File: src/rtl/vga_cursor_engine_pkg.sv
`timescale 1ns/1ps
`default_nettype none
// ============================================================================
// Module      : vga_cursor_engine_pkg
// Description : Shared definitions for the VGA cursor engine: cursor shape
//               encodings, control-word field positions and control-word
//               width.
// Ports       : none (package)
// Revision    : 1.0 - initial release
// ============================================================================
package vga_cursor_engine_pkg;

    localparam int C_CTRL_W       = 32;

    localparam int C_COL_LSB      = 0;
    localparam int C_COL_W        = 8;
    localparam int C_ROW_LSB      = 8;
    localparam int C_ROW_W        = 6;
    localparam int C_SHAPE_LSB    = 14;
    localparam int C_SHAPE_W      = 2;
    localparam int C_PERIOD_LSB   = 16;
    localparam int C_PERIOD_W     = 8;

    typedef enum logic [1:0] {
        SHAPE_BLOCK     = 2'b00,
        SHAPE_UNDERLINE = 2'b01,
        SHAPE_BAR       = 2'b10,
        SHAPE_DISABLED  = 2'b11
    } shape_e;

endpackage : vga_cursor_engine_pkg
`default_nettype wire

File: src/rtl/vga_cursor_channel.sv
`timescale 1ns/1ps
`default_nettype none
// ============================================================================
// Module      : vga_cursor_channel
// Description : One cursor channel. Holds the frame-synchronous shadow copy
//               of the control word, the blink counter and phase, and
//               produces the unregistered raw hit for the current pixel.
// Ports       : clk, rst          - clock, async active-high reset
//               frame_start_i     - shadow load strobe
//               ctrl_i            - control word for this cursor
//               tick_i            - blink prescaler tick
//               h_coord_i/v_coord_i - current pixel position
//               hit_o             - raw hit (match & shape & phase)
// Revision    : 1.0 - initial release
// ============================================================================
module vga_cursor_channel
    import vga_cursor_engine_pkg::*;
#(
    parameter int CELL_W_LOG2 = 3,
    parameter int CELL_H_LOG2 = 4
) (
    input  logic                clk,
    input  logic                rst,
    input  logic                frame_start_i,
    input  logic [C_CTRL_W-1:0] ctrl_i,
    input  logic                tick_i,
    input  logic [9:0]          h_coord_i,
    input  logic [8:0]          v_coord_i,
    output logic                hit_o
);

    localparam logic [CELL_H_LOG2-1:0] C_V_OFF_LAST = '1;

    logic [C_COL_W-1:0]    col_q;
    logic [C_ROW_W-1:0]    row_q;
    shape_e                shape_q;
    logic [C_PERIOD_W-1:0] period_q;
    logic [C_PERIOD_W-1:0] cnt_q,   cnt_d;
    logic                  phase_q, phase_d;

    logic [C_PERIOD_W-1:0] new_period;
    assign new_period = ctrl_i[C_PERIOD_LSB +: C_PERIOD_W];

    // Blink next state. A period change at a shadow load restarts the blink
    // visible and wins over a coincident tick.
    always_comb begin
        cnt_d   = cnt_q;
        phase_d = phase_q;
        if (frame_start_i && (new_period != period_q)) begin
            phase_d = 1'b1;
            cnt_d   = (new_period == '0) ? '0 : new_period - 8'd1;
        end else if (period_q == '0) begin
            phase_d = 1'b1;
            cnt_d   = '0;
        end else if (tick_i) begin
            if (cnt_q == '0) begin
                phase_d = ~phase_q;
                cnt_d   = period_q - 8'd1;
            end else begin
                cnt_d   = cnt_q - 8'd1;
            end
        end
    end

    always_ff @(posedge clk or posedge rst) begin
        if (rst) begin
            col_q    <= '0;
            row_q    <= '0;
            shape_q  <= SHAPE_DISABLED;
            period_q <= '0;
            cnt_q    <= '0;
            phase_q  <= 1'b1;
        end else begin
            if (frame_start_i) begin
                col_q    <= ctrl_i[C_COL_LSB +: C_COL_W];
                row_q    <= ctrl_i[C_ROW_LSB +: C_ROW_W];
                shape_q  <= shape_e'(ctrl_i[C_SHAPE_LSB +: C_SHAPE_W]);
                period_q <= new_period;
            end
            cnt_q   <= cnt_d;
            phase_q <= phase_d;
        end
    end

    // Cell match at full coordinate width so columns/rows beyond the screen
    // can never alias onto a visible cell.
    logic [9:0]             h_cell;
    logic [8:0]             v_cell;
    logic [CELL_W_LOG2-1:0] h_off;
    logic [CELL_H_LOG2-1:0] v_off;
    logic                   cell_match;
    logic                   shape_hit;

    assign h_cell     = h_coord_i >> CELL_W_LOG2;
    assign v_cell     = v_coord_i >> CELL_H_LOG2;
    assign h_off      = h_coord_i[CELL_W_LOG2-1:0];
    assign v_off      = v_coord_i[CELL_H_LOG2-1:0];
    assign cell_match = (h_cell == 10'(col_q)) && (v_cell == 9'(row_q));

    // Underline: last two scanlines share every offset bit above bit 0 with
    // the last scanline. Bar: first two columns have all upper bits clear.
    always_comb begin
        shape_hit = 1'b0;
        case (shape_q)
            SHAPE_BLOCK:     shape_hit = 1'b1;
            SHAPE_UNDERLINE: shape_hit = ((v_off >> 1) == (C_V_OFF_LAST >> 1));
            SHAPE_BAR:       shape_hit = ((h_off >> 1) == '0);
            default:         shape_hit = 1'b0;
        endcase
    end

    assign hit_o = cell_match & shape_hit & phase_q;

endmodule : vga_cursor_channel
`default_nettype wire

File: src/rtl/vga_cursor_engine.sv
`timescale 1ns/1ps
`default_nettype none
// ============================================================================
// Module      : vga_cursor_engine
// Description : Multi-channel text-mode cursor overlay. Shared blink
//               prescaler, NUM_CURSORS cursor channels, output alignment
//               pipeline and lowest-index priority encoder.
// Ports       : clk, rst       - pixel clock, async active-high reset
//               frame_start_i  - frame origin pulse (shadow load)
//               h_coord_i      - pixel column
//               v_coord_i      - scanline
//               ctrl_i         - packed per-cursor control words
//               cursor_hit_o   - per-cursor hit, PIPE_DELAY cycles late
//               cursor_any_o   - OR of cursor_hit_o
//               cursor_id_o    - lowest set hit index, 0 when none
// Revision    : 1.0 - initial release
// ============================================================================
module vga_cursor_engine
    import vga_cursor_engine_pkg::*;
#(
    parameter int NUM_CURSORS = 2,
    parameter int CELL_W_LOG2 = 3,
    parameter int CELL_H_LOG2 = 4,
    parameter int PRESCALE    = 390625,
    parameter int PIPE_DELAY  = 1
) (
    input  logic                            clk,
    input  logic                            rst,
    input  logic                            frame_start_i,
    input  logic [9:0]                      h_coord_i,
    input  logic [8:0]                      v_coord_i,
    input  logic [C_CTRL_W*NUM_CURSORS-1:0] ctrl_i,
    output logic [NUM_CURSORS-1:0]          cursor_hit_o,
    output logic                            cursor_any_o,
    output logic [2:0]                      cursor_id_o
);

    localparam int            C_PS_W      = (PRESCALE > 1) ? $clog2(PRESCALE) : 1;
    localparam logic [C_PS_W-1:0] C_PS_RELOAD = C_PS_W'(PRESCALE - 1);

    // Blink prescaler: tick in the cycle the down-counter reads zero.
    logic [C_PS_W-1:0] ps_q, ps_d;
    logic              tick;

    assign tick = (ps_q == '0);
    assign ps_d = tick ? C_PS_RELOAD : ps_q - 1'b1;

    always_ff @(posedge clk or posedge rst) begin
        if (rst) begin
            ps_q <= '0;
        end else begin
            ps_q <= ps_d;
        end
    end

    logic [NUM_CURSORS-1:0] raw_hit;

    for (genvar gi = 0; gi < NUM_CURSORS; gi++) begin : g_channel
        vga_cursor_channel #(
            .CELL_W_LOG2 (CELL_W_LOG2),
            .CELL_H_LOG2 (CELL_H_LOG2)
        ) u_channel (
            .clk           (clk),
            .rst           (rst),
            .frame_start_i (frame_start_i),
            .ctrl_i        (ctrl_i[gi*C_CTRL_W +: C_CTRL_W]),
            .tick_i        (tick),
            .h_coord_i     (h_coord_i),
            .v_coord_i     (v_coord_i),
            .hit_o         (raw_hit[gi])
        );
    end

    // Alignment pipeline toward the pixel datapath.
    logic [NUM_CURSORS-1:0] pipe_q [PIPE_DELAY];

    always_ff @(posedge clk or posedge rst) begin
        if (rst) begin
            for (int i = 0; i < PIPE_DELAY; i++) begin
                pipe_q[i] <= '0;
            end
        end else begin
            pipe_q[0] <= raw_hit;
            for (int i = 1; i < PIPE_DELAY; i++) begin
                pipe_q[i] <= pipe_q[i-1];
            end
        end
    end

    assign cursor_hit_o = pipe_q[PIPE_DELAY-1];
    assign cursor_any_o = |cursor_hit_o;

    // Scan from the top so the lowest-numbered set bit is the last writer.
    always_comb begin
        cursor_id_o = '0;
        for (int i = NUM_CURSORS - 1; i >= 0; i--) begin
            if (cursor_hit_o[i]) begin
                cursor_id_o = 3'(i);
            end
        end
    end

endmodule : vga_cursor_engine
`default_nettype wire

File: config.mk
export PLATFORM = asap7
export DESIGN_NAME = vga_cursor_engine
export DESIGN_NICKNAME = d
export VERILOG_FILES = /design/src/rtl/vga_cursor_engine_pkg.sv /design/src/rtl/vga_cursor_channel.sv /design/src/rtl/vga_cursor_engine.sv
export SDC_FILE = /design/constraint.sdc
export NUM_CORES = 1
export LEC_CHECK = 0
export BUFFER_PORTS_ARGS = -buffer_cell BUFx4_ASAP7_75t_R
export CAP_MARGIN = 10
export CELL_PAD_IN_SITES_DETAIL_PLACEMENT = 1
export CELL_PAD_IN_SITES_GLOBAL_PLACEMENT = 1
export CORE_ASPECT_RATIO = 2
export CORE_UTILIZATION = 30
export CORNER = WC
export CTS_BUF_LIST = BUFx16f_ASAP7_75t_R
export DETAILED_ROUTE_END_ITERATION = 7
export HOLD_SLACK_MARGIN = 8.0
export PLACE_DENSITY = 0.6
export SYNTH_ARGS = -nofsm -noshare
export SYNTH_HDL_FRONTEND = slang
export SYNTH_SLANG_ARGS = --single-unit
File: constraint.sdc
# times in ps, capacitances in fF
create_clock -name clk -period 1260 [get_ports clk]
set_clock_uncertainty 5 [all_clocks]
set_input_delay 126 -clock clk [delete_from_list [all_inputs] [get_ports clk]]
set_output_delay 126 -clock clk [all_outputs]
set_load 1 [all_outputs]
* Yosys cells after proc, flatten, opt, wreduce, memory -nomap -nowiden *
Index checks and enable logic that the tools add are counted.

storage, ports and cells
  bits in writable memories = 0
  register bits after elaboration = 87
  bits in latches = 0
  ROM bits = 0
  input port bits = 86
  memories = 0
  logic and storage cells = 82

operators by class
  divide/modulo/power cells = 0
  reductions and logical operators = 21
  equality and inequality tests = 11
  $mul = 0
  shift-type cells = 0
  magnitude comparators = 0
  muxes and demuxes = 23
  $add $sub $neg = 7
  bitwise logic cells = 6

operator list
  kind                     count
  $mux W8                  10
  $logic_not A8 Y1         6
  $sub A8 B1 Y8 const B    6
  $logic_not A19 Y1        1
  $mux W19                 1
  $sub A19 B1 Y19 const B  1
  $eq A7 B8 Y1             2
  $ne A8 B8 Y1             2
  $eq A5 B6 Y1             2
  $reduce_bool A3 Y1       4
  $mux W1                  9
  $pmux W1 S3              2
  $and A1 B1 Y1            4
  $eq A2 B1 Y1 const B     2
  $eq A2 B2 Y1 const B     2
  $logic_and A1 B1 Y1      4
  $logic_not A2 Y1         2
  $reduce_and A2 Y1        2
  $eq A3 B3 Y1 const B     1
  $logic_not A3 Y1         1
  $mux W3                  1
  $not A1 Y1               2
  $reduce_or A2 Y1         1

* Depth between registers and ports, before layout *
Gate-level depths: netlist of the first run.

  depth after elaboration = 5
  gate-level depth with buffers = 9
  gate-level depth less buffers = 6

* Cells and area by module *
Synthesis of the first run repeated with hierarchy kept, for this count alone.

unflattened totals
  cell total of the unflattened synthesis = 537
  area, all modules = 80.948 um^2

modules (own cells, without submodules)
  module              instances  cells each  sequential area each (um^2)  area each (um^2)
  vga_cursor_channel  2          228         12.510                       32.922
  vga_cursor_engine   1          81          7.961                        15.105

* Least setup slack after synthesis of the first run *
Ideal clock, no wire load.

  kind = input -> register
  start = in ctrl_i[16]
  end = reg g_channel[0].u_channel.cnt_q[0]
  data arrival time = 434.1 ps
  cell stages on the path = 9
  required time = 1216.5 ps
  setup slack = 782.4 ps
  buffers on the path = 3
  setup time = 38.5 ps
  path through = BUFx6f XNOR2x1 OR4x1 OA21x2 BUFx6f OR2x2 BUFx6f OA22x2 AOI21x1

between the ends
  word-level cells in the longest chain between the ends = 3
  elaborated cells between the ends (all ways) = 7

ends and longest elaborated chain
  item                                            RTL line                                            source
  start: declaration                              vga_cursor_engine.sv:32                             input logic [C_CTRL_W*NUM_CURSORS-1:0] ctrl_i,
  $sub A8 B1 Y8 (tied with other cells)           vga_cursor_channel.sv:51                            cnt_d = (new_period == '0) ? '0 : new_period - 8'd1;
  $mux W8 or $logic_and A1 B1 Y1 (tied branches)  vga_cursor_channel.sv:51, vga_cursor_channel.sv:49
  $mux W8 or $reduce_bool A3 Y1 (tied branches)   --
  end signal: assignment                          vga_cursor_channel.sv:80                            cnt_q <= cnt_d;
  end: declaration                                vga_cursor_channel.sv:38                            logic [C_PERIOD_W-1:0] cnt_q, cnt_d;

Several ways; a longest one is shown, not always the timed one.
A chain may end at the register's enable or synchronous reset.

* Worst setup path in the final report of the first run *
  start = reg ps_q[0]
  end = reg g_channel[1].u_channel.cnt_q[7]

between the ends
  word-level cells in the longest chain between the ends = 2

ends and longest elaborated chain
  item                                 RTL line                  source
  start: declaration                   vga_cursor_engine.sv:42   logic [C_PS_W-1:0] ps_q, ps_d;
  start signal: assignment             vga_cursor_engine.sv:52   ps_q <= ps_d;
  $logic_not A19 Y1                    vga_cursor_engine.sv:45   assign tick = (ps_q == '0);
  $reduce_bool A3 Y1 (no source line)  --
  end signal: assignment               vga_cursor_channel.sv:80
  end: declaration                     vga_cursor_channel.sv:38

Every way passes these cells.

==> flow_results.org, run 1 <==
** Worst setup path
- Worst-path fanout max :: 8
- The worst setup path is captured at a flop.
- Kind of cell adding the most delay to the critical path :: simple AND/OR/NAND/NOR gates
- The critical path contains buffers and inverters numbering 0 combined.
- At the worst endpoint, the arrival time is about 560 ps.
- Depth of the worst register-to-register path :: 6
- STA classifies the critical path startpoint as a flop.
- By startpoint and endpoint, the worst setup path is classified as reg -> reg.
- The largest individual stage delay along the critical path comes from the cell DFFASRHQNx1_ASAP7_75t_R.
- For the worst setup path, the data required time is 1289 ps.
- CP Depth :: 6
- Critical path, cell by cell :: AND4x2 -> AND3x4 -> AND3x1 -> AOI211x1 -> AOI22x1 -> OA21x2
- For this run, the slowest stage of the critical path takes 110 ps.

** Layout
- Relative to the synthesized area, the layout overhead comes to 22.4%.
- The multi-input combinational cells in the finished layout cover a total of 41.9 um2.
- 0 antenna diodes ended up in the layout.
- Fillcell total :: 1,481
- In the layout the commonest cells are DFFASRHQNx1_ASAP7_75t_R, TIEHIx1_ASAP7_75t_R, OA21x2_ASAP7_75t_R.
- Of the cells placed in the final design, the portion with a size suffix greater than 1 is ~39%.
- Net count, final :: ~740
- Footprint of the flip-flops and latches :: 33.0 um2
- Fin util :: 37.2%

** Synth
- Most used flip-flop cell after synthesis :: DFFASRHQNx1_ASAP7_75t_R
- Synthesis instantiated 37 different standard cells from the library.
- After synthesis the cells add up to 78.1 um2.
- A synthesized cell averages 0.156 um2.
- Fraction of registers with async set/reset :: 100%
- Number of instances in the synthesized netlist :: 500
- Sequential share of the synthesized area :: 42.2%
- For this run, the number of Yosys warnings is 1.
- Flop and latch count out of synthesis :: 87

** Detailed routing
- Post-DR vias/cell :: 6.03
- Count of TritonRoute iterations in the first routing pass :: 3
- After detailed routing, the average wire length per cell comes to 1.94 um.
- Total Routed Length :: 1600 um
- Summing over every cut layer, the via total after detailed routing is 4,964.
- The detailed router finished its first iteration with 95 violations.
- Final ANT Viol Nets :: 0
- After detailed routing, the number of remaining DRC violations is 0.

** Flow run
- Number of max-cap violations :: 0

** Timing
- At the pin with the least slew margin, the transition time is 247 ps.
- The tightest hold path in the finished design has a slack of 87.1 ps.
- Setup violations remaining at the end of the flow were counted as 0.
- For the final routed database, the setup TNS stands at 0 ps.
- Time the final worst path needs with I/O delays and setup :: 535 ps
- Headroom to the max-slew limit came out at 22.7%.
- The number of slew-limit violations in the final report is 0.
- Setup slack closes at 725 ps.
- Highest clock rate :: approximately 1.9 GHz
- Setup repair after global routing missed its margin :: no
- Of the available clock period, the critical path in the final layout requires 42.5%.
- The number of hold violations in the final report is 0.

** Clock tree
- Buffer depth of the longest clock path :: 2
- Postcts setup bufs :: 0
- Clock transition time at the flip-flop clock pins of the worst setup and hold paths :: 17 ps
- TritonCTS sink count :: 87
- In this run the clock root is driven by a BUFx16f_ASAP7_75t_R.
- At the later pin of the worst-skew pair, clock insertion delay measures about 68 ps.
- Count of hold-fix buffers inserted at cts :: 0
- Post-CTS repair changed the size of 0 cells.
- CTS H-Tree Depth :: 3
- TritonCTS built the clock tree.
- Cts bufs inserted :: 9

** GRT
- The first global-routing pass estimated ~2600 um of wire.
- Aggregate global-route resource usage :: 6.18%
- Entering global routing, the biggest net connects 60 pins.
- After global routing the overflow that remains totals 0.
- Vias in the first global route :: 5,055

** Floorplanning
- Height of the die :: roughly 25 um
- The initial utilization of the core area, before any placement, comes to 30.4%.
- Measured along the x axis, the die boundary spans ~13 um.
- Ports :: 92
- Core ar. :: 257 um2
- The floorplan has 84 rows.
- Die area :: 333 um2

** Power
- For this design the ratio of total power to cell area is 1720 nW/um2.
- In this run the static leakage power is ~0.90 uW.
- Peak supply drop :: 0.000632 V

** Placed design
- Quantity of I/O buffers inserted on ports :: 71
- Once detailed placement completed, the half-perimeter wirelength came to 1210 um.
- The congestion estimate from routability-driven global placement came to 0.508.
- Timing analysis after detailed placement gives a worst setup slack of 703 ps.

** Worst hold path
- Classification of the worst-slack hold path :: reg -> reg
- Cell depth of the worst hold path :: 1

** Status
- Outcome :: finished, final reports clean
[power by group]
group	internal (uW)	total, uW	leakage (uW)	switching (uW)
sequential	57.5	63.4	0.225	5.69
combinational	19.5	34.5	0.601	14.5
clock	39.9	67.0	0.0707	27.0
[metrics by stage]
step	power, uW	instances	cell area (um2)
3_3_place_gp	98.7	807	92.2
6_report	165	823	95.6
5_1_grt	171	823	95.6
2_1_floorplan	91.0	587	81.9
3_5_place_dp	99.0	807	92.2
4_1_cts	167	823	95.6
[final cells by class]
cell class | count | share of cell area [%]
multi-input cells | 366 | 43.8
flip-flops and latches | 87 | 34.5
repair buffers | 73 | 7.73
well taps | 168 | 5.12
tie cells | 89 | 4.07
clock buffers | 9 | 3.02
inverters | 24 | 1.19
clock inverters | 7 | 0.519
[state kept, by name, indices dropped and copies added (netlist names)]
signal,flops
cursor_hit_o,2
g_channel.u_channel.cnt_q,16
g_channel.u_channel.col_q,16
g_channel.u_channel.period_q,16
g_channel.u_channel.phase_q,2
g_channel.u_channel.row_q,12
g_channel.u_channel.shape_q,4
ps_q,19
[synthesized netlist by cell type, types with 4 or more instances]
cell type	n	share of area, %
AND2x2_ASAP7_75t_R	11	1.2
AND3x1_ASAP7_75t_R	16	1.8
AND4x1_ASAP7_75t_R	13	1.7
AND5x1_ASAP7_75t_R	7	1.0
AO21x1_ASAP7_75t_R	25	2.8
AO31x2_ASAP7_75t_R	4	1.2
AOI21x1_ASAP7_75t_R	6	0.90
AOI22x1_ASAP7_75t_R	16	3.0
BUFx2_ASAP7_75t_R	14	1.3
BUFx6f_ASAP7_75t_R	4	0.75
DFFASRHQNx1_ASAP7_75t_R	87	42
INVx1_ASAP7_75t_R	24	1.3
NAND2x1_ASAP7_75t_R	67	7.5
NAND3x1_ASAP7_75t_R	7	1.4
NOR2x1_ASAP7_75t_R	9	1.0
OA21x2_ASAP7_75t_R	72	9.4
OAI21x1_ASAP7_75t_R	14	2.1
OR2x2_ASAP7_75t_R	6	0.67
OR3x1_ASAP7_75t_R	10	1.1
OR4x1_ASAP7_75t_R	8	1.0
XNOR2x2_ASAP7_75t_R	32	6.6
XOR2x2_ASAP7_75t_R	28	5.8
[kinds of logic (layout without fill, tap and decap cells)]
group	count (synthesis)	count (layout)	share of synthesized area [%]
and+or+nand+nor	162	162	20.6
AOI/OAI and AO/OA	142	142	20.3
DFF	87	87	42.2
xor gates and xnor gates	62	62	12.8
buffers and inverters	45	113	3.96
other	2	89	0.112
[path summary, 6_finish.rpt]
kind	start	endpoint	slack (ps)
min in group asynchronous	rst	g_channel[0].u_channel.period_q[5]$_DFFE_PP0P_	110
worst max-delay path	ps_q[0]$_DFF_PP0_	g_channel[1].u_channel.cnt_q[7]$_DFFE_PP0P_	725
worst min-delay path	g_channel[1].u_channel.cnt_q[4]$_DFFE_PP0P_	g_channel[1].u_channel.cnt_q[4]$_DFFE_PP0P_	87
worst min register to register	g_channel[1].u_channel.cnt_q[4]$_DFFE_PP0P_	g_channel[1].u_channel.cnt_q[4]$_DFFE_PP0P_	87
max in group asynchronous	rst	g_channel[1].u_channel.shape_q[0]$_DFFE_PP1P_	876
worst max register to register	ps_q[0]$_DFF_PP0_	g_channel[1].u_channel.cnt_q[7]$_DFFE_PP0P_	725
[routing by layer]
layer / wire (um) / global-route usage (%) / part of all wire, % / vias up
M7: 0 / 0 / 0 / -
M6: 0 / 0 / 0 / 0
M5: 45 / 2.00 / 2.8 / 0
M4: 90 / 2.00 / 5.6 / 34
M3: 789 / 12.4 / 49 / 173
M2: 671 / 13.7 / 42 / 2818
M1: - / - / - / 1939
(Power assumes the default switching activity.)
==> inputs of run 2 (changes only) <==
clock period = 539 ps   (was 1260 ps; I/O delays follow)
==> flow_results.org, run 2 (synthesized netlist as in run 1, its figures left out) <==
** Worst setup path
- Data arrival time of the critical path :: 513 ps
- Of all nets on the critical path, the largest fanout is 5.
- Type of the worst setup path :: reg -> reg
- Category of the worst setup path capture point :: flop
- Critical path startpoint category :: flop
- Data required time of the worst path :: ~570 ps

** Detailed routing
- Wires add up to 1620 um.
- DR WL M3 :: 800 um
- Average wire per cell in the routed design :: 1.93 um
- DR vias :: ~5,100
- The routed design uses 90 um of M4 wire.
- Final ANT Viol Nets :: 0
- Post-DR vias/cell :: 6.09
- Count of TritonRoute iterations in the first routing pass :: 4
- Post-detailed-route DRC marker count :: 0
- Drt first-iter violations :: 94
- In the final routing, the length of wire on M2 measures a little under 700 um.

** GRT
- Entering global routing, the biggest net connects 55 pins.
- The total overflow left after global routing is 0.
- The first global-routing pass estimated between 2000 and 3000 um of wire.
- The number of global-route vias before repair came to around 5,100.
- Global routing used under 10% of the available tracks.

** Status
- Outcome :: finished, final reports clean

** Power
- Logic pwr share :: 21.8%
- Reported leakage power :: 0.919 uW
- Peak supply drop :: ~0.0014 V
- Net switching is between 20% and 30% of the power.
- Power spread over the standard cell area amounts to around 4000 nW/um2.
- Of the total power, the clock network draws approximately 40%.
- Fraction of power consumed by sequential logic :: 38.3%
- Internal power :: 273 uW
- The analysis attributes to net switching a power of 108 uW.

** Floorplanning
- 92 I/O pins were placed.
- Height of the die :: 24.8 um
- Once the floorplan was initialized, standard cells occupied a little under a third of the core.
- After floorplanning, the core was divided into 84 placement rows.
- Core ar. :: between 200 and 300 um2
- Die outline width :: 13.4 um
- The floorplan step defined a die boundary enclosing 333 um2.

** Clock tree
- In this run, CTS created clock tree buffers numbering 9.
- TritonCTS clock tree :: done
- Post-CTS repair changed the size of 0 cells.
- CTS H-Tree Depth :: 3
- TritonCTS sink count :: 87
- Clock transition time at the flip-flop clock pins of the worst setup and hold paths :: about 17 ps
- For the worst-skew pair, the clock arrives at the later sink with an insertion delay of 68 ps.
- In this run, post-CTS hold repair placed 0 buffers.
- Counting along the longest clock path gives a buffer depth of 2.
- The tree is rooted in a BUFx16f_ASAP7_75t_R.
- Postcts setup bufs :: 0

** Layout
- Summing all flip-flop and latch instances after layout gives 33.0 um2.
- The multi-input combinational cells in the finished layout cover a total of 41.9 um2.
- Flip-flop count of the largest register, all copies and words added :: 19
- Fraction of final layout cells with drive strength greater than 1 :: 40.0%
- Number of antenna cells inserted :: 0
- Fillcell total :: roughly 1,500
- In the layout the commonest cells are DFFASRHQNx1_ASAP7_75t_R, TIEHIx1_ASAP7_75t_R, OA21x2_ASAP7_75t_R.
- Final Instance Area :: ~97 um2
- Net count, final :: 752
- The area growth from synthesis to layout is 24.0%.
- Final std cells w/o fill :: ~840
- Largest reg by FF count :: ps_q

** Timing
- The worst pin sits at a relative slew slack of about 37%.
- Slew Limit Fails :: 0
- The clock period could shrink to 484 ps.
- Final-report setup violation count :: 0
- Setup repair after global routing missed its margin :: no
- The number of hold violations in the final report was 0.
- For the pin with the worst max-slew slack, the measured transition is 202 ps.
- Derived from the worst setup path, the maximum achievable clock frequency is between 2 and 2.5 GHz.
- Final total negative setup slack :: 0 ps
- Share of the clock period used by the worst path after layout :: 89.8%

** Placed design
- In this run, placement finished with an instance count of 823.
- Placed instance area :: 93.6 um2
- DPL Wire Length :: 1260 um
- The congestion estimate from routability-driven global placement came to 0.519.
- Input and output buffers added on the ports amount to just over 70.

** Worst hold path
- The worst hold path belongs to the class in -> reg.

** Flow run
- Number of max-cap violations :: 0
[run 2: per-layer routing]
layer	up-vias	GRT usage (%)	part of all wire, %
M1	1972	-	-
M2	2920	14.1	42
M3	173	12.4	50
M4	36	1.90	5.6
M5	0	2.15	2.7
M6	0	0	0
M7	-	0	0
[run 2: cell type report]
type | count | area share (%)
clock buffers | 9 | 2.98
clock inverters | 6 | 0.392
inverters | 24 | 1.17
multi-input cells | 366 | 43.3
flip-flops and latches | 87 | 34.1
well taps | 168 | 5.06
tie cells | 89 | 4.02
repair buffers | 89 | 9.02
[run 2: worst paths after layout]
| path | from | end | slack (ps) | depth (start not counted) |
|---|---|---|---|---|
| max | g_channel[0].u_channel.cnt_q[6]$_DFFE_PP0P_ | g_channel[0].u_channel.cnt_q[7]$_DFFE_PP0P_ | 55 | 6 |
| min | ctrl_i[3] | g_channel[0].u_channel.col_q[3]$_DFFE_PP0P_ | 29 | 2 |
| max reg2reg | g_channel[0].u_channel.cnt_q[6]$_DFFE_PP0P_ | g_channel[0].u_channel.cnt_q[7]$_DFFE_PP0P_ | 55 | 6 |
| min reg2reg | g_channel[1].u_channel.cnt_q[4]$_DFFE_PP0P_ | g_channel[1].u_channel.cnt_q[4]$_DFFE_PP0P_ | 89 | 1 |
| max in group asynchronous | rst | g_channel[1].u_channel.col_q[7]$_DFFE_PP0P_ | 331 | 3 |
| min in group asynchronous | rst | g_channel[0].u_channel.period_q[4]$_DFFE_PP0P_ | 46 | 2 |
[run 2: power by group through the flow]
stage / Clock (uW) / Sequential [uW] / Combinational (uW)
floorplan: 0 / 147 / 63.9
global placement: 0 / 148 / 83.3
detailed placement: 0 / 149 / 83.8
CTS: 155 / 147 / 83.9
global route: 161 / 147 / 88.1
finish: 153 / 146 / 83.3
[run 2: stage by stage]
step	util [%]	total power (uW)	setup WS [ps]	hold WS, ps
floorplan	-	211	74.4	61.7
global placement	36.4	232	52.9	87.6
detailed placement	36.4	232	53.3	87.2
CTS	37.6	386	53.2	25.1
global route	37.6	396	42.2	24.7
finish	37.6	383	54.7	28.6
[run 2: worst max-delay path, stage by stage (launching register included)]
cell and delay, ps:
DFFASRHQNx1_ASAP7_75t_R 118, AND5x1_ASAP7_75t_R 64, AO21x1_ASAP7_75t_R 47, OR4x1_ASAP7_75t_R 77, OR3x1_ASAP7_75t_R 58, XOR2x2_ASAP7_75t_R 53, OA21x2_ASAP7_75t_R 30
==> inputs of run 3 (changes only) <==
ABC_AREA = 1   (was default)
PLACE_DENSITY = 0.63   (was 0.6)
clock period = 440 ps   (was 539 ps; I/O delays follow)
==> flow_results.org, run 3 <==
** Synth
- Mapped Area :: around 80 um2
- Dividing the synthesized area by the synthesized cell count gives 0.144 um2.
- Cell taking the most area after synthesis :: DFFASRHQNx1_ASAP7_75t_R
- Of the post-synthesis cell area, the dominant cell type holds about two fifths.
- Synthesis produced a netlist whose cell count is 555.
- The commonest cells after synthesis are NOR2x1_ASAP7_75t_R, DFFASRHQNx1_ASAP7_75t_R, AO21x1_ASAP7_75t_R, INVx1_ASAP7_75t_R, OAI21x1_ASAP7_75t_R.
- Among all cell types in the netlist, the one instantiated most often is NOR2x1_ASAP7_75t_R.
- After synthesis the netlist holds a flip-flop and latch count of 87.
- Distinct cells, synth :: 34
- Biggest area contributors in the synthesized netlist :: DFFASRHQNx1_ASAP7_75t_R, NOR2x1_ASAP7_75t_R, AO21x1_ASAP7_75t_R
- Sequential share of the synthesized area :: 41.4%
- Fraction of registers with async set/reset :: 100%
- In the synthesized netlist the dominant register cell turns out to be DFFASRHQNx1_ASAP7_75t_R.
- For this run, the number of Yosys warnings is 1.

** GRT
- The number of global-route vias before repair came to 5,545.
- First-pass GRT wire length :: 2770 um
- Global routing finished with a remaining overflow of 0.
- Global routing used under 10% of the available tracks across all layers.
- Maximum number of pins on one net before global-route repair :: 87

** Clock tree
- Clock insertion delay at the later pin of the skew report :: 69 ps
- Buffer depth of the longest clock path :: 2
- The clock tree synthesis step divided the H-tree into 3 levels.
- Clock tree synthesis inserted a total of 9 buffers.
- TritonCTS built the clock tree.
- Count of hold-fix buffers inserted at cts :: 0
- Clock tree synthesis selected as its root buffer the cell BUFx16f_ASAP7_75t_R.
- TritonCTS sink count :: 87
- Clock transition time at the flip-flop clock pins of the worst setup and hold paths :: around 17 ps

** Worst setup path
- At the worst endpoint, the required time is 468 ps.
- Category of the worst setup path capture point :: flop
- Slowest cell on the critical path :: DFFASRHQNx1_ASAP7_75t_R
- Critical path, cell by cell :: NAND2x1 -> NOR2x1 -> NAND3x2 -> NOR3x2 -> NAND3x2 -> OAI21x1 -> BUFx6f -> AOI21x1
- Data arrives at the worst endpoint at 475 ps.
- Type of the worst setup path :: reg -> reg
- The worst setup path is launched from a flop.
- By instance count, the cell type seen most on the critical path is NAND3x2_ASAP7_75t_R.
- CP peak stage delay :: 95 ps
- Of all nets on the critical path, the largest fanout is 7.

** Detailed routing
- Average wire per cell in the routed design :: between 1.5 and 2 um
- Total Routed Length :: 1680 um
- Across all layers, the routed design uses 5,454 vias.
- The first detailed-routing pass took 4 iterations.
- After detailed routing, the number of vias per cell comes to 5.58.
- The detail route stage leaves a number of antenna-violating nets equal to 0.
- The detailed router finished its first iteration with 96 violations.
- Post-detailed-route DRC marker count :: 0

** Layout
- Most frequent standard cell in the layout excluding fill and tap cells :: NOR2x1_ASAP7_75t_R
- Counting flops per register, the top entry is ps_q.
- At the end of the flow the core is filled with cells to between 40% and 50%.
- Signed area change from the synthesized netlist to the final layout :: 32.2%
- Final Instance Area :: 105 um2
- Number of antenna cells inserted :: 0
- In the layout the commonest cells are NOR2x1_ASAP7_75t_R, DFFASRHQNx1_ASAP7_75t_R, TIEHIx1_ASAP7_75t_R.
- The register with the most flip-flops in the layout has 19 of them.
- Fraction of final layout cells with drive strength greater than 1 :: between 30 and 40%
- Net count, final :: 889

** Floorplanning
- 92 I/O pins were placed.
- Core ar. :: 263 um2
- Die outline width :: approximately 14 um
- In this run the core area contains 85 standard-cell rows.
- The floorplan step set the die height to about 25 um.
- Die area :: between 300 and 400 um2
- The initial utilization of the core area, before any placement, comes to 30.3%.

** Power
- Reported leakage power :: 1.05 uW
- Dividing total power by cell area gives a power density of 4940 nW/um2.
- The worst-case IR drop observed on VDD is 0.00164 V.

** Placed design
- During placement, the flow inserted port buffers numbering 71.
- DPL Wire Length :: about 1400 um
- The congestion estimate from routability-driven global placement came to 0.521.
- The placed instances occupy a cell area of between 100 and 150 um2.
- Worst slack at placement :: -6.84 ps

** Timing
- Setup violations remaining at the end of the flow were counted as 10.
- Setup slack of the critical path after layout :: -6.92 ps
- Setup repair after global routing could not meet its margin everywhere.
- For the pin with the worst max-slew slack, the measured transition is 225 ps.
- Highest clock rate :: 2.24 GHz
- Share of the clock period used by the worst path after layout :: 102%
- Time the final worst path needs with I/O delays and setup :: ~450 ps
- In this run the tightest slew margin relative to its limit is 29.7%.
- Across all hold checks on the routed design, the worst slack comes to approximately 11 ps.
- After routing, the total negative slack on setup checks comes to -33.7 ps.
- Final-report hold violation count :: 0
- The number of slew-limit violations in the final report is 0.

** Status
- Outcome :: complete, but fails checks
- The checks that failed: setup timing.

** Flow run
- The tool flagged a number of max-cap violations equal to 0.

** Worst hold path
- The min-delay analysis places its worst path in the category in -> reg.
## run 3: metal layers
metal | vias to the layer above | GRT usage (%) | routed length, um | share of wire, %
M7 | - | 0 | 0 | 0
M6 | 0 | 0 | 0 | 0
M5 | 0 | 1.75 | 34 | 2.0
M4 | 36 | 2.70 | 134 | 8.0
M3 | 173 | 13.0 | 842 | 50
M2 | 3027 | 14.3 | 673 | 40
M1 | 2218 | - | - | -
## run 3: repair_timing
| item | in CTS | in global routing |
|---|---|---|
| resized for setup | 1 | 9 |
| endpoints found under the setup margin | 10 | 25 |
| cloned | 1 | 1 |
| pin swaps | 1 | 15 |
| setup buffers | 2 | 9 |
## run 3: metrics by stage
stage	std cells	power (uW)
floorplan	642	292
global placement	949	333
detailed placement	949	334
CTS	968	522
global route	978	542
finish	978	521
## run 3: power breakdown
| part | total [uW] | internal [uW] | switching [uW] |
|---|---|---|---|
| combinational | 158 | 79.6 | 77.5 |
| clock | 186 | 113 | 73.4 |
| sequential | 177 | 164 | 12.3 |
## run 3: worst max-delay path, delay by kind of cell, from the launching register on
family                 cells  cell delay [ps]
AND/OR/NAND/NOR            5              184
AO/OA/AOI/OAI              2               73
buffers and inverters      1               51
flip-flops                 1               95
## run 3: cells by family after synthesis
logic type | count (synthesis) | share of synthesized area, %
compound gates | 158 | 21.2
xor+xnor | 47 | 9.46
buf+inv | 72 | 5.05
flops | 87 | 41.4
other cells | 2 | 0.110
simple gates | 189 | 22.7
## run 3: cell type report
cell class,instances,area (um2)
clock buffer,9,2.89
tie,89,3.89
timing repair inverter,1,0.0729
multi-input combinational,394,42.6
clock inverter,7,0.394
timing repair buffer,165,14.9
fill,1684,157
tap,170,4.96
sequential,87,33.0
inverter,56,2.58
## run 3: final timing paths
path                                                            startpoint                                        endpoint  slack [ps]  cells past startpoint
worst max-delay path                                     ps_q[4]$_DFF_PP0_     g_channel[1].u_channel.cnt_q[4]$_DFFE_PP0P_          -7                      8
worst min-delay path                                            ctrl_i[33]     g_channel[1].u_channel.col_q[1]$_DFFE_PP0P_          11                      2
worst max register to register                           ps_q[4]$_DFF_PP0_     g_channel[1].u_channel.cnt_q[4]$_DFFE_PP0P_          -7                      8
worst min register to register  g_channel[1].u_channel.phase_q$_DFFE_PP1P_      g_channel[1].u_channel.phase_q$_DFFE_PP1P_          95                      2
max in group asynchronous                                              rst     g_channel[0].u_channel.cnt_q[0]$_DFFE_PP0P_         271                      3
min in group asynchronous                                              rst  g_channel[1].u_channel.period_q[7]$_DFFE_PP0P_          27                      2
